<file path="config.mk">
export PLATFORM = ihp-sg13g2
export DESIGN_NAME = obi_to_axil_bridge
export DESIGN_NICKNAME = d
export VERILOG_FILES = /design/src/rtl/obi_to_axil_bridge_pkg.sv /design/src/rtl/axil_timeout_counter.sv /design/src/rtl/obi_to_axil_bridge.sv
export SDC_FILE = /design/constraint.sdc
export NUM_CORES = 1
export LEC_CHECK = 0
export ABC_AREA = 1
export BUFFER_PORTS_ARGS = -buffer_cell sg13g2_buf_2
export CORE_ASPECT_RATIO = 0.9
export CORE_MARGIN = 20
export CORE_UTILIZATION = 51
export DETAILED_ROUTE_END_ITERATION = 8
export GPL_TIMING_DRIVEN = 0
export PLACE_DENSITY = 0.95
export SYNTH_ARGS = -nofsm -noshare
export SYNTH_HDL_FRONTEND = slang
export SYNTH_SLANG_ARGS = --single-unit
export TNS_END_PERCENT = 20
</file>
<file path="constraint.sdc">
create_clock -name clk_i -period 1.8 [get_ports clk_i]
set_input_delay 0.09 -clock clk_i [delete_from_list [all_inputs] [get_ports clk_i]]
set_output_delay 0.09 -clock clk_i [all_outputs]
set_load 0.01 [all_outputs]
</file>
<file path="src/rtl/obi_to_axil_bridge_pkg.sv">
// Shared types and constants for the OBI to AXI4-Lite bridge.
package obi_to_axil_bridge_pkg;

    // Peripheral interconnect bus widths
    localparam int unsigned AXI4L_CONF_ADDR_WIDTH = 32;
    localparam int unsigned AXI4L_CONF_DATA_WIDTH = 32;

    typedef enum logic [2:0] {
        IDLE,
        WR_REQ,
        WR_RESP,
        RD_REQ,
        RD_RESP,
        RSP
    } obi_axil_state_e;

    localparam logic [1:0] AXI_RESP_OKAY   = 2'b00;
    localparam logic [1:0] AXI_RESP_SLVERR = 2'b10;
    localparam logic [1:0] AXI_RESP_DECERR = 2'b11;

    // Anything other than OKAY (SLVERR, DECERR, EXOKAY) is reported to the core as an error
    function automatic logic resp_is_err(input logic [1:0] resp);
        return resp != AXI_RESP_OKAY;
    endfunction

endpackage

</file>
<file path="src/rtl/axil_timeout_counter.sv">
// Watchdog counter for the bridge: counts busy cycles and flags when LIMIT-1 is reached.
module axil_timeout_counter #(
    parameter int unsigned LIMIT = 1024
) (
    input  logic clk_i,
    input  logic rst_ni,
    input  logic clear_i,
    input  logic en_i,
    output logic expired_o
);

    localparam int unsigned CNT_W = (LIMIT > 2) ? $clog2(LIMIT) : 1;
    localparam logic [CNT_W-1:0] LAST = CNT_W'(LIMIT - 1);

    logic [CNT_W-1:0] r_cnt;

    // Clear on a new transaction, count while waiting, hold once expired
    always_ff @(posedge clk_i) begin
        if (!rst_ni) begin
            r_cnt <= '0;
        end else if (clear_i) begin
            r_cnt <= '0;
        end else if (en_i && !expired_o) begin
            r_cnt <= r_cnt + CNT_W'(1);
        end
    end

    assign expired_o = (r_cnt == LAST);

endmodule

</file>
<file path="src/rtl/obi_to_axil_bridge.sv">
// OBI data port to single AXI4-Lite master, one outstanding transaction.
// Optional watchdog enabled by defining OBI_TO_AXIL_TIMEOUT_EN.
module obi_to_axil_bridge
    import obi_to_axil_bridge_pkg::*;
#(
    parameter int unsigned ADDR_WIDTH     = AXI4L_CONF_ADDR_WIDTH,
    parameter int unsigned DATA_WIDTH     = AXI4L_CONF_DATA_WIDTH,
    parameter logic [2:0]  AXI_PROT       = 3'b000,
    parameter int unsigned TIMEOUT_CYCLES = 1024
) (
    input  logic                    clk_i,
    input  logic                    rst_ni,
    // OBI slave side
    input  logic                    data_req_i,
    output logic                    data_gnt_o,
    input  logic [ADDR_WIDTH-1:0]   data_addr_i,
    input  logic                    data_we_i,
    input  logic [DATA_WIDTH/8-1:0] data_be_i,
    input  logic [DATA_WIDTH-1:0]   data_wdata_i,
    output logic                    data_rvalid_o,
    output logic [DATA_WIDTH-1:0]   data_rdata_o,
    output logic                    data_err_o,
    // AXI4-Lite master side
    output logic [ADDR_WIDTH-1:0]   m_awaddr_o,
    output logic [2:0]              m_awprot_o,
    output logic                    m_awvalid_o,
    input  logic                    m_awready_i,
    output logic [DATA_WIDTH-1:0]   m_wdata_o,
    output logic [DATA_WIDTH/8-1:0] m_wstrb_o,
    output logic                    m_wvalid_o,
    input  logic                    m_wready_i,
    input  logic [1:0]              m_bresp_i,
    input  logic                    m_bvalid_i,
    output logic                    m_bready_o,
    output logic [ADDR_WIDTH-1:0]   m_araddr_o,
    output logic [2:0]              m_arprot_o,
    output logic                    m_arvalid_o,
    input  logic                    m_arready_i,
    input  logic [DATA_WIDTH-1:0]   m_rdata_i,
    input  logic [1:0]              m_rresp_i,
    input  logic                    m_rvalid_i,
    output logic                    m_rready_o
);

    obi_axil_state_e r_state;
    obi_axil_state_e w_state_next;

    logic [ADDR_WIDTH-1:0]   r_addr;
    logic [DATA_WIDTH-1:0]   r_wdata;
    logic [DATA_WIDTH/8-1:0] r_be;
    logic [DATA_WIDTH-1:0]   r_rdata;
    logic                    r_err;
    logic                    r_aw_done;
    logic                    r_w_done;

    logic w_gnt;
    logic w_aw_hs;
    logic w_w_hs;
    logic w_b_hs;
    logic w_r_hs;
    logic w_timeout;

    assign w_gnt   = data_req_i & rst_ni & (r_state == IDLE);
    assign w_aw_hs = m_awvalid_o & m_awready_i;
    assign w_w_hs  = m_wvalid_o & m_wready_i;
    assign w_b_hs  = m_bready_o & m_bvalid_i;
    assign w_r_hs  = m_rready_o & m_rvalid_i;

`ifdef OBI_TO_AXIL_TIMEOUT_EN
    logic w_busy;
    logic w_expired;

    assign w_busy = (r_state == WR_REQ) | (r_state == WR_RESP) |
                    (r_state == RD_REQ) | (r_state == RD_RESP);

    axil_timeout_counter #(
        .LIMIT (TIMEOUT_CYCLES)
    ) u_timeout (
        .clk_i     (clk_i),
        .rst_ni    (rst_ni),
        .clear_i   (w_gnt),
        .en_i      (w_busy),
        .expired_o (w_expired)
    );

    assign w_timeout = w_busy & w_expired;
`else
    logic w_unused_timeout;

    assign w_unused_timeout = ^TIMEOUT_CYCLES;
    assign w_timeout        = 1'b0;
`endif

    // State register
    always_ff @(posedge clk_i) begin
        if (!rst_ni) begin
            r_state <= IDLE;
        end else begin
            r_state <= w_state_next;
        end
    end

    // Next-state logic; a timeout pre-empts every waiting state
    always_comb begin
        w_state_next = r_state;
        case (r_state)
            IDLE: begin
                if (w_gnt) begin
                    w_state_next = data_we_i ? WR_REQ : RD_REQ;
                end
            end
            WR_REQ: begin
                if (w_timeout) begin
                    w_state_next = RSP;
                end else if ((r_aw_done | w_aw_hs) & (r_w_done | w_w_hs)) begin
                    w_state_next = WR_RESP;
                end
            end
            WR_RESP: begin
                if (w_timeout || w_b_hs) begin
                    w_state_next = RSP;
                end
            end
            RD_REQ: begin
                if (w_timeout) begin
                    w_state_next = RSP;
                end else if (m_arready_i) begin
                    w_state_next = RD_RESP;
                end
            end
            RD_RESP: begin
                if (w_timeout || w_r_hs) begin
                    w_state_next = RSP;
                end
            end
            RSP:     w_state_next = IDLE;
            default: w_state_next = IDLE;
        endcase
    end

    // Output decode; AW and W valids retire independently via their done flags
    always_comb begin
        m_awvalid_o   = 1'b0;
        m_wvalid_o    = 1'b0;
        m_bready_o    = 1'b0;
        m_arvalid_o   = 1'b0;
        m_rready_o    = 1'b0;
        data_rvalid_o = 1'b0;
        case (r_state)
            WR_REQ: begin
                m_awvalid_o = ~r_aw_done & ~w_timeout;
                m_wvalid_o  = ~r_w_done & ~w_timeout;
            end
            WR_RESP: m_bready_o    = ~w_timeout;
            RD_REQ:  m_arvalid_o   = ~w_timeout;
            RD_RESP: m_rready_o    = ~w_timeout;
            RSP:     data_rvalid_o = 1'b1;
            default: ;
        endcase
    end

    // Request capture at grant, channel progress and response capture
    always_ff @(posedge clk_i) begin
        if (!rst_ni) begin
            r_addr    <= '0;
            r_wdata   <= '0;
            r_be      <= '0;
            r_rdata   <= '0;
            r_err     <= 1'b0;
            r_aw_done <= 1'b0;
            r_w_done  <= 1'b0;
        end else if (w_gnt) begin
            r_addr    <= data_addr_i;
            r_wdata   <= data_wdata_i;
            r_be      <= data_be_i;
            // Cleared here so writes and timeouts return zero read data
            r_rdata   <= '0;
            r_err     <= 1'b0;
            r_aw_done <= 1'b0;
            r_w_done  <= 1'b0;
        end else begin
            if (w_aw_hs) begin
                r_aw_done <= 1'b1;
            end
            if (w_w_hs) begin
                r_w_done <= 1'b1;
            end
            if (w_timeout) begin
                r_err <= 1'b1;
            end else if (w_b_hs) begin
                r_err <= resp_is_err(m_bresp_i);
            end else if (w_r_hs) begin
                r_rdata <= m_rdata_i;
                r_err   <= resp_is_err(m_rresp_i);
            end
        end
    end

    assign data_gnt_o   = w_gnt;
    assign data_rdata_o = r_rdata;
    assign data_err_o   = r_err & data_rvalid_o;

    assign m_awaddr_o = r_addr;
    assign m_awprot_o = AXI_PROT;
    assign m_wdata_o  = r_wdata;
    assign m_wstrb_o  = r_be;
    assign m_araddr_o = r_addr;
    assign m_arprot_o = AXI_PROT;

endmodule

</file>
* Yosys cells after proc, flatten, opt, wreduce, memory -nomap -nowiden
Index checks and enable logic that the tools add are counted.
Word-level totals: bits in registers 106, bits of input ports 113
Operators by class: equality and inequality tests 10, muxes and demuxes 15, bitwise logic cells 14, reduce and logical (&&, ||, !) cells 7
Operator list (count):
- two-way mux 3 bit | 5
- case mux 3 bit (5 select lines) | 1
- inequality test 2 bit, second input constant | 5
- bitwise AND 1 bit | 8
- two-way mux 1 bit | 8
- == test 3 x 2 -> 1 bit, second input constant | 2
- == test 3 bit, second input constant | 2
- nonzero test 2 bit | 3
- AND reduction 5 bit | 1
- inverter 1 bit | 4
- == test 3 x 1 -> 1 bit, second input constant | 1
- logical NOT 3 bit | 1
- two-way mux 2 bit | 1
- OR 1 bit | 2
- AND reduction 2 bit | 1
- OR reduction 2 bit | 1

* Longest topological paths before layout
Gate-level depths: netlist (run 1).
word-level depth 7, gate-level depth with buffers 9, gate-level depth less buffers 7

* Worst setup path before layout (run 1)
Ideal clock, no wire load.
kind register to register, from register r_state[2], to register r_state[0], setup time 0.118 ns, arrival 0.803 ns, required time 1.682 ns, setup slack 0.880 ns, cell stages (with the launch flop) 7, clock period less this slack 0.920 ns, cells stage by stage dfrbpq_1 inv_2 nor3_1 a22oi_1 nand2_1 nand2_1 nor2b_1
Between the ends: elaborated cells on any way between the ends 24
RTL lines:
- from (decl) | line obi_to_axil_bridge.sv:45 | obi_axil_state_e r_state;
- from (signal assigned) | line obi_to_axil_bridge.sv:99 | r_state <= w_state_next;
- == test 3 bit | line obi_to_axil_bridge.sv:149 | case (r_state)
- two-way mux 1 bit | line obi_to_axil_bridge.sv:149
- named net m_rready_o | line obi_to_axil_bridge.sv:42 | output logic m_rready_o
- bitwise AND 1 bit | line obi_to_axil_bridge.sv:67 | assign w_r_hs = m_rready_o & m_rvalid_i;
- inequality test 2 bit (no source line)
- AND reduction 5 bit (no source line)
The timed path passes the listed nets, and every way through them passes these cells. A chain may end at the register's enable or synchronous reset.

* Worst setup path in the final report (run 1)
from register r_state[0], to register r_wdata[16], in the netlist m_wdata_o[16]
Between the ends: longest elaborated chain between the ends 2
RTL lines:
- logical NOT 3 bit | line obi_to_axil_bridge.sv:63 | assign w_gnt = data_req_i & rst_ni & (r_state == IDLE);
- bitwise AND 1 bit | line obi_to_axil_bridge.sv:63
- to (signal assigned) | line obi_to_axil_bridge.sv:174 | r_wdata <= data_wdata_i;
- to (decl) | line obi_to_axil_bridge.sv:49 | logic [DATA_WIDTH-1:0] r_wdata;
No other way between the ends.

==> flow_summary.yaml, run 1 <==
placed_design:
  portBuffers: 252
  dpl_worst_slack_ns: 0.399
  place.gp.congestion: 0.631
  dp_hpwl_um: 19100
synth:
  syn_area_um2: 8610
  ys_types: 24
  yosys_register_bits: 106
  avgSynthCellArea_um2: 16.2
  yosysSeqAreaShare_pct: 60.3
  yosys_warnings: 1
  synth_xor_area_share_pct: 0
  synth_comb_area_leader: "buffers and inverters"
  synth.area.mux_share_pct: 0
  syn_inst: 531
  synth-compound-area-share_pct: 14.6
  synth-simple-area-share_pct: 10.2
floorplanning:
  core-area_um2: 16000
  io_pins: 259
  die_w_um: 177
  floorplan.initialDensity_pct: 53.9
  fp.dieArea_um2: 28900
  nWellTaps: 0
  die_y_um: 163
  rows: 31
sta:
  fmax_mhz: 655
  final_hold_viol_count: 0
  finClkSkew_ns: 0.00698
  rsz0062_at_grt: "false"
  fin_tns_setup_ns: 0
  setup_ws_ns: 0.274
  final-setup-viol-count: 0
  slew_headroom_pct: 91.1
  post-route-period-util_pct: 84.8
  tightest_slew_ns: 0.223
  min_period_ns: 1.53
  slew_viol_final: 0
  drv_fanout: 1
global_route:
  grt_pass1_wl_um: 48300
  grt_max_degree: 17
  grt_pass1_vias: 5668
  antenna_found_initial: 0
  track_usage_pct: 15.6
  grt-ovfl-total: 0
layout:
  nNetsFinal: 1154
  diodes: 0
  synthToLayoutAreaGrowth_pct: 62.7
  drive_above_1_share_pct: 28.4
drt:
  wl_metal2_um: 16000
  routedWlPerCell_um: 32.2
  dr.pass1.iters: 5
  vias_per_cell: 5.64
  vias: 5889
  metal3WireLength_um: 14100
  drc: 0
  drt_iter0_markers: 507
  wl_metal4_um: 3500
  antenna_left: 0
  routed_wl_um: 33700
clock_tree:
  ctsResizeCount: 0
  cts_sinks: 106
  clk_path_buf_depth: 2
  cts_tree: "done"
  cts_root_buf: "buf_4"
  cts_buffers: 17
  cts_max_level: 4
  clock_latency_ns: 0.34
  path_clk_slew_ns: 0.04
pwr:
  powerDensity_nw_per_um2: 506
  leakage_nw: 280
  peakVddDrop_v: 0.0187
setup_path:
  cp_data_arrival_time_ns: 1.71
  worstSetupEndpointType: "register"
  required_ns: 1.99
  critPathMaxFanout: 8
  start_kind: "register"
  crit_type: "reg -> reg"
outcome:
  violations: "fanout limit"
  status: "finished, violations left"
worst_hold_path:
  min-delay-path-class: "in -> reg"
run:
  drv_cap: 0
[final timing paths]
kind / start / end / slack [ns] / cells after the start
max reg2reg: r_state[0] / m_wdata_o[16] / 0.27 / 10
min: m_bvalid_i / r_err / 0.09 / 5
min reg2reg: m_wdata_o[19] / m_wdata_o[19] / 0.30 / 2
max: r_state[0] / m_wdata_o[16] / 0.27 / 10
[cell families after synthesis]
group | after synthesis
and+or+nand+nor | 113
other | 2
AOI/OAI and AO/OA | 138
buffers and inverters | 172
DFF | 106
[stage by stage]
stage                     hold WS (ns)  std cells  utilization (%)  power [mW]  instance area, um2
after floorplan                  0.176        641                -        4.70                9410
after global placement           0.253        893             73.2        5.35               11700
after detailed placement         0.257        917             74.3        5.45               11900
after CTS                       0.0513       1045             87.7        6.89               14000
after global routing            0.0858       1045             87.7        7.28               14000
final                           0.0881       1045             87.7        7.08               14000
[worst max-delay path, stage by stage (launching register included)]
cell	delay [ns]
dfrbpq_1	0.23
nor2_2	0.10
nand2_2	0.08
nor2_2	0.06
buf_4	0.13
buf_8	0.09
buf_1	0.19
buf_2	0.15
buf_1	0.16
nand2_1	0.10
o21ai_1	0.09
[layout make-up]
| type | instances | area, um2 |
|---|---|---|
| Sequential cell | 106 | 5190 |
| Timing Repair Buffer | 381 | 4170 |
| Multi-Input combinational cell | 251 | 2130 |
| Fill cell | 418 | 1970 |
| Tie cell | 112 | 813 |
| Buffer | 64 | 668 |
| Inverter | 108 | 602 |
| Clock buffer | 17 | 392 |
| Clock inverter | 6 | 32.7 |
[layout by cell type, fill, tap and decap left out, types with 3 or more instances in the layout]
cell type / count
buf_2: 258
inv_1: 112
dlygate4sd3_1: 105
nand2_1: 79
nor3_1: 5
nand3_1: 4
buf_4: 5
a21oi_1: 36
buf_1: 68
tielo: 6
tiehi: 106
o21ai_1: 101
buf_8: 26
dfrbpq_1: 106
nor2_2: 3
nor2b_1: 5
nor2_1: 12
[repair_timing]
item	CTS	global route
hold buffers	105	0
hold endpoints to repair	106	0
setup buffers	0	0
[metal layers]
layer / global-route usage (%) / part of all wire, % / vias to the layer above
Metal1: - / - / 2603
Metal2: 40.8 / 48 / 2790
Metal3: 21.9 / 42 / 482
Metal4: 2.22 / 10 / 14
Metal5: 0 / 0.29 / -
[cells in the mapped netlist]
| library cell | count | share of area [%] |
|---|---|---|
| a21oi_1 | 36 | 3.8 |
| a22oi_1 | 1 | 0.13 |
| and2_1 | 1 | 0.11 |
| buf_1 | 44 | 3.7 |
| buf_2 | 6 | 0.63 |
| buf_4 | 4 | 0.67 |
| buf_8 | 10 | 2.7 |
| dfrbpq_1 | 106 | 60 |
| inv_1 | 106 | 6.7 |
| inv_2 | 1 | 0.084 |
| inv_8 | 1 | 0.21 |
| nand2_1 | 79 | 6.7 |
| nand2_2 | 1 | 0.13 |
| nand3_1 | 4 | 0.42 |
| nor2_1 | 12 | 1.0 |
| nor2_2 | 3 | 0.38 |
| nor2b_1 | 5 | 0.53 |
| nor2b_2 | 1 | 0.15 |
| nor3_1 | 5 | 0.53 |
| nor3_2 | 1 | 0.19 |
| o21ai_1 | 101 | 11 |
| or2_1 | 1 | 0.11 |
| tiehi | 1 | 0.084 |
| tielo | 1 | 0.084 |
[power by group]
part | total, mW | switching, mW | internal [mW]
combinational | 1.80 | 1.00 | 0.796
sequential | 3.97 | 0.214 | 3.75
clock | 1.32 | 0.634 | 0.682
total | 7.08 | 1.85 | 5.23
[flip-flops by register name, indices dropped and copies added, names as in the netlist]
register and cells:
data_rdata_o 32, m_araddr_o 32, m_wdata_o 32, m_wstrb_o 4, r_state 3, r_aw_done 1, r_err 1, r_w_done 1
Power figures use the tool's default switching activity.
==> run 2: changes to the inputs <==
ABC_AREA = 0   (was 1)
CORE_UTILIZATION = 48   (was 51)
PLACE_DENSITY = 0.92   (was 0.95)
clock period = 1.6 ns   (was 1.8 ns; I/O delays follow)
==> flow_summary.yaml, run 2 <==
outcome:
  status: "finished, violations left"
  violations: "fanout limit"
global_route:
  grt_pass1_vias: 4623
  grt_max_degree: 17
  grt_pass1_wl_um: 34700
  track_usage_pct: 9.98
  grt-ovfl-total: 0
  antenna_found_initial: 0
drt:
  drc: 0
  drt_iter0_markers: 204
  antenna_left: 0
  vias: 4221
  routedWlPerCell_um: 26.6
  dr.pass1.iters: 4
  vias_per_cell: 4.66
  routed_wl_um: 24100
pwr:
  peakVddDrop_v: 0.0125
  finalPower_mw: 8.69
  powerDensity_nw_per_um2: 627
  leakage_nw: 430
sta:
  finClkSkew_ns: 0.00341
  min_period_ns: 1.46
  drv_fanout: 1
  final-setup-viol-count: 0
  fin_tns_setup_ns: 0
  fin_hold_ws_ns: 0.0506
  fmax_mhz: 683
  slew_viol_final: 0
  final_hold_viol_count: 0
  rsz0062_at_grt: "false"
  slew_headroom_pct: 90.3
  post-route-period-util_pct: 91.5
  tightest_slew_ns: 0.243
synth:
  synth_xor_area_share_pct: 0
  yosys_warnings: 1
  yosys_register_bits: 106
  synth-simple-area-share_pct: 15.4
  syn_area_um2: 9190
  synth.area.mux_share_pct: 13.8
  ys_top_cells_by_count: "dfrbpq_1 (106), and2_1 (74), mux2_1 (70), nand2_1 (69), buf_1 (50)"
  avgSynthCellArea_um2: 20.1
  synth_comb_area_leader: "simple AND/OR/NAND/NOR gates"
  ys_types: 28
  synth_top_cells_by_area: "dfrbpq_1 (57%), mux2_1 (14%), and2_1 (7.3%), nand2_1 (5.4%), a21oi_2 (4.4%)"
  synth_ff_type: "dfrbpq_1"
  yosysSeqAreaShare_pct: 56.5
  synth-compound-area-share_pct: 5.74
  syn_inst: 458
  synth.most_common_cell: "dfrbpq_1"
  synth_top_cell_by_area: "dfrbpq_1"
  yosysTopAreaCellShare_pct: 56.5
floorplanning:
  die_y_um: 171
  floorplan.initialDensity_pct: 49.2
  rows: 34
  core-area_um2: 18700
  die_w_um: 186
  io_pins: 259
  fp.dieArea_um2: 31800
  nWellTaps: 0
setup_path:
  path_buf_inv: 9
  crit_path_max_incr_delay_ns: 0.18
  required_ns: 1.77
  r2r-end: "data_rdata_o[5]"
  worstRegToRegCells: 12
  start_kind: "register"
  r2r_slack_ns: 0.14
  crit_family: "buffers and inverters"
  crit_start: "r_state[0]"
  worstSetupEndpointType: "register"
  critPathMaxFanout: 8
  path_cells: "buf_8 > buf_2 > inv_4 > nand3_1 > buf_8 > buf_16 > buf_2 > nand2_2 > buf_4 > buf_8 > buf_2 > a21oi_2"
  critPathSlowestCell: "dfrbpq_1"
  r2r_start: "r_state[0]"
  crit_type: "reg -> reg"
  cp_data_arrival_time_ns: 1.63
layout:
  mostFrequentLayoutCell: "buf_2"
  nNetsFinal: 1014
  synthToLayoutAreaGrowth_pct: 50.8
  layout_common_cells: "buf_2 (256), dfrbpq_1 (106), tiehi (106)"
  postLayoutCoreUtil_pct: 74.1
  diodes: 0
  drive_above_1_share_pct: 36.0
clock_tree:
  cts_buffers: 17
  clk_path_buf_depth: 2
  clock_latency_ns: 0.29
  cts_tree: "done"
  cts_max_level: 4
  cts_sinks: 106
  cts_root_buf: "buf_8"
  path_clk_slew_ns: 0.03
placed_design:
  dp_hpwl_um: 18600
  place.gp.congestion: 0.592
  portBuffers: 251
worst_hold_path:
  worst_hold_path.endpoint: "m_wdata_o[23]"
  min_path_cells: 3
  hold_path.startpoint: "data_wdata_i[23]"
  min-delay-path-class: "in -> reg"
run:
  drv_cap: 0
## run 2: through the flow
| stage | cell area, um2 | instances | worst slack [ns] |
|---|---|---|---|
| after floorplan | 9990 | 568 | 0.600 |
| final | 13900 | 905 | 0.135 |
| after detailed placement | 12400 | 844 | -0.257 |
| after global placement | 12300 | 819 | 0.462 |
| after CTS | 13800 | 905 | 0.0297 |
| after global routing | 13900 | 905 | 0.0372 |
## run 2: area by class of cell
| cell class | instances | area [um2] |
|---|---|---|
| timing repair buffer | 314 | 3080 |
| multi-input combinational | 281 | 3220 |
| fill | 775 | 4840 |
| sequential | 106 | 5190 |
| clock inverter | 6 | 32.7 |
| buffer | 66 | 744 |
| inverter | 3 | 21.8 |
| tie | 112 | 813 |
| clock buffer | 17 | 749 |
## run 2: worst register-to-register path: cells and delay by family, from the launching register on
family | cells | stage delay [ns]
compound gates | 1 | 0.05
flops | 1 | 0.18
simple gates | 2 | 0.16
buf+inv | 9 | 0.94
## run 2: worst max-delay path by stage
stage | end | depth (start not counted)
floorplan | data_rdata_o[23] | 7
global placement | data_rdata_o[8] | 7
detailed placement | data_rdata_o[7] | 11
CTS | data_gnt_o | 9
global route | data_rdata_o[6] | 12
finish | data_rdata_o[5] | 12
## run 2: logic make-up after synthesis
logic type | count (synthesis)
multiplexers | 70
AO/OA/AOI/OAI | 40
other | 2
AND/OR/NAND/NOR | 171
flip-flops | 106
buffers and inverters | 69
## run 2: timing repair
action	CTS	global route
setup endpoints to repair	30	25
setup buffers	2	0
gates resized for setup	4	3
hold endpoints to repair	35	0
pin swaps	1	0
hold buffers	36	0
## run 2: where the power goes
part / total, mW / switching, mW / internal (mW)
clock network: 2.27 / 0.766 / 1.51
registers: 4.26 / 0.156 / 4.10
logic: 2.16 / 0.908 / 1.25
total: 8.69 / 1.83 / 6.86
## run 2: routing by layer
layer | routed length [um] | track usage [%] | up-vias
Metal1 | - | - | 2325
Metal2 | 12700 | 24.7 | 1824
Metal3 | 10800 | 15.9 | 72
Metal4 | 569 | 0.330 | 0
Metal5 | 0 | 0 | -
==> run 3: changes to the inputs <==
CORE_UTILIZATION = 44   (was 48)
PLACE_DENSITY = 0.89   (was 0.92)
clock period = 1.2 ns   (was 1.6 ns; I/O delays follow)
==> flow_summary.yaml, run 3 (synthesized netlist as in run 2, its figures left out) <==
outcome:
  status: "finished, violations left"
  violations: "fanout limit"
placed_design:
  place.gp.congestion: 0.611
  dp_hpwl_um: 18900
  portBuffers: 251
  placed_cell_area_um2: 12400
drt:
  wl_metal4_um: 626
  metal3WireLength_um: 11500
  wl_metal2_um: 13500
  routed_wl_um: 25600
  vias_per_cell: 4.82
  highest_layer: "Metal4"
  drt_iter0_markers: 221
  drc: 0
  antenna_left: 0
  dr.pass1.iters: 4
  routedWlPerCell_um: 27.8
  vias: 4447
layout:
  synthToLayoutAreaGrowth_pct: 55.9
  fillers: 887
  layout_common_cells: "buf_2 (258), tiehi (106), dfrbpq_1 (103)"
  drive_above_1_share_pct: 37.7
  diodes: 0
  mostFrequentLayoutCell: "buf_2"
  postLayoutCoreUtil_pct: 71.2
  final_area_um2: 14300
  nNetsFinal: 1032
clock_tree:
  cts_root_buf: "buf_8"
  path_clk_slew_ns: 0.03
  clock_latency_ns: 0.30
  cts_sinks: 106
  cts_buffers: 17
  clk_path_buf_depth: 2
  cts_max_level: 4
  cts_tree: "done"
setup_path:
  critPathMaxFanout: 8
  r2r_start: "r_state[1]"
  cp_data_arrival_time_ns: 1.33
  required_ns: 1.37
  crit_start: "r_state[1]"
  crit_type: "reg -> reg"
  start_kind: "register"
  worstSetupEndpointType: "register"
sta:
  fin_tns_setup_ns: 0
  fin_hold_ws_ns: 0.0234
  rsz0062_at_grt: "true"
  slew_viol_final: 0
  post-route-period-util_pct: 96.7
  min_period_ns: 1.16
  final_hold_viol_count: 0
  finClkSkew_ns: 0.00813
  fmax_mhz: 861
  slew_headroom_pct: 93.0
  final-setup-viol-count: 0
  tightest_slew_ns: 0.177
  drv_fanout: 1
floorplanning:
  rows: 35
  io_pins: 259
  die_y_um: 177
  fp.dieArea_um2: 34100
  floorplan.initialDensity_pct: 45.7
  nWellTaps: 0
  core-area_um2: 20100
  die_w_um: 192
global_route:
  grt_max_degree: 17
  grt_pass1_wl_um: 36700
  antenna_found_initial: 0
  grt-ovfl-total: 0
  track_usage_pct: 9.83
  grt_pass1_vias: 4662
pwr:
  peakVddDrop_v: 0.0109
  powerDensity_nw_per_um2: 838
  finalPower_mw: 12.0
  leakage_nw: 493
run:
  drv_cap: 0
worst_hold_path:
  min-delay-path-class: "in -> reg"
  hold_path.startpoint: "data_addr_i[14]"
==> run 3: layout make-up <==
cell class / instances / area [um2] / share of cell area, %
clock inverters: 6 / 32.7 / 0.228
repair buffers: 334 / 3520 / 24.5
tie cells: 112 / 813 / 5.67
inverters: 3 / 29.0 / 0.203
clock buffers: 17 / 749 / 5.23
flip-flops and latches: 106 / 5200 / 36.3
multi-input cells: 281 / 3230 / 22.6
plain buffers: 64 / 757 / 5.28
==> run 3: layer usage <==
layer	GRT usage, %	vias up
Metal3	15.3	84
Metal4	0.237	0
Metal5	0	-
Metal1	-	2366
Metal2	24.8	1997
==> run 3: where the power goes <==
part	internal, mW	switching, mW
clock network	2.01	1.04
logic	1.96	1.30
registers	5.47	0.218
==> run 3: critical path, cell delays in order (launching register included) <==
cell and delay [ns]:
dfrbpq_2 0.20, buf_2 0.09, nor2b_2 0.07, and2_2 0.13, and2_1 0.11, buf_8 0.08
buf_4 0.09, buf_4 0.12, nand2_1 0.08, a21oi_2 0.07
==> run 3: final timing paths <==
check	endpoint	depth (start not counted)	slack (ns)
hold / removal	m_araddr_o[14]	3	0.02
setup reg to reg	data_rdata_o[21]	9	0.04
setup / recovery	data_rdata_o[21]	9	0.04
hold reg to reg	data_rdata_o[30]	2	0.30
==> run 3: timing repair <==
item | CTS | global route
hold buffers | 36 | 0
endpoints found under the hold margin | 35 | 0
resized for setup | 37 | 18
pin swaps | 3 | 4
setup buffers | 13 | 12
endpoints found under the setup margin | 92 | 63
==> run 3: through the flow <==
step,std cells,setup WS [ns]
after floorplan,568,0.200
after global placement,819,0.0618
after detailed placement,844,-0.610
after CTS,914,-0.0193
after global routing,923,-0.00478
final,923,0.0392
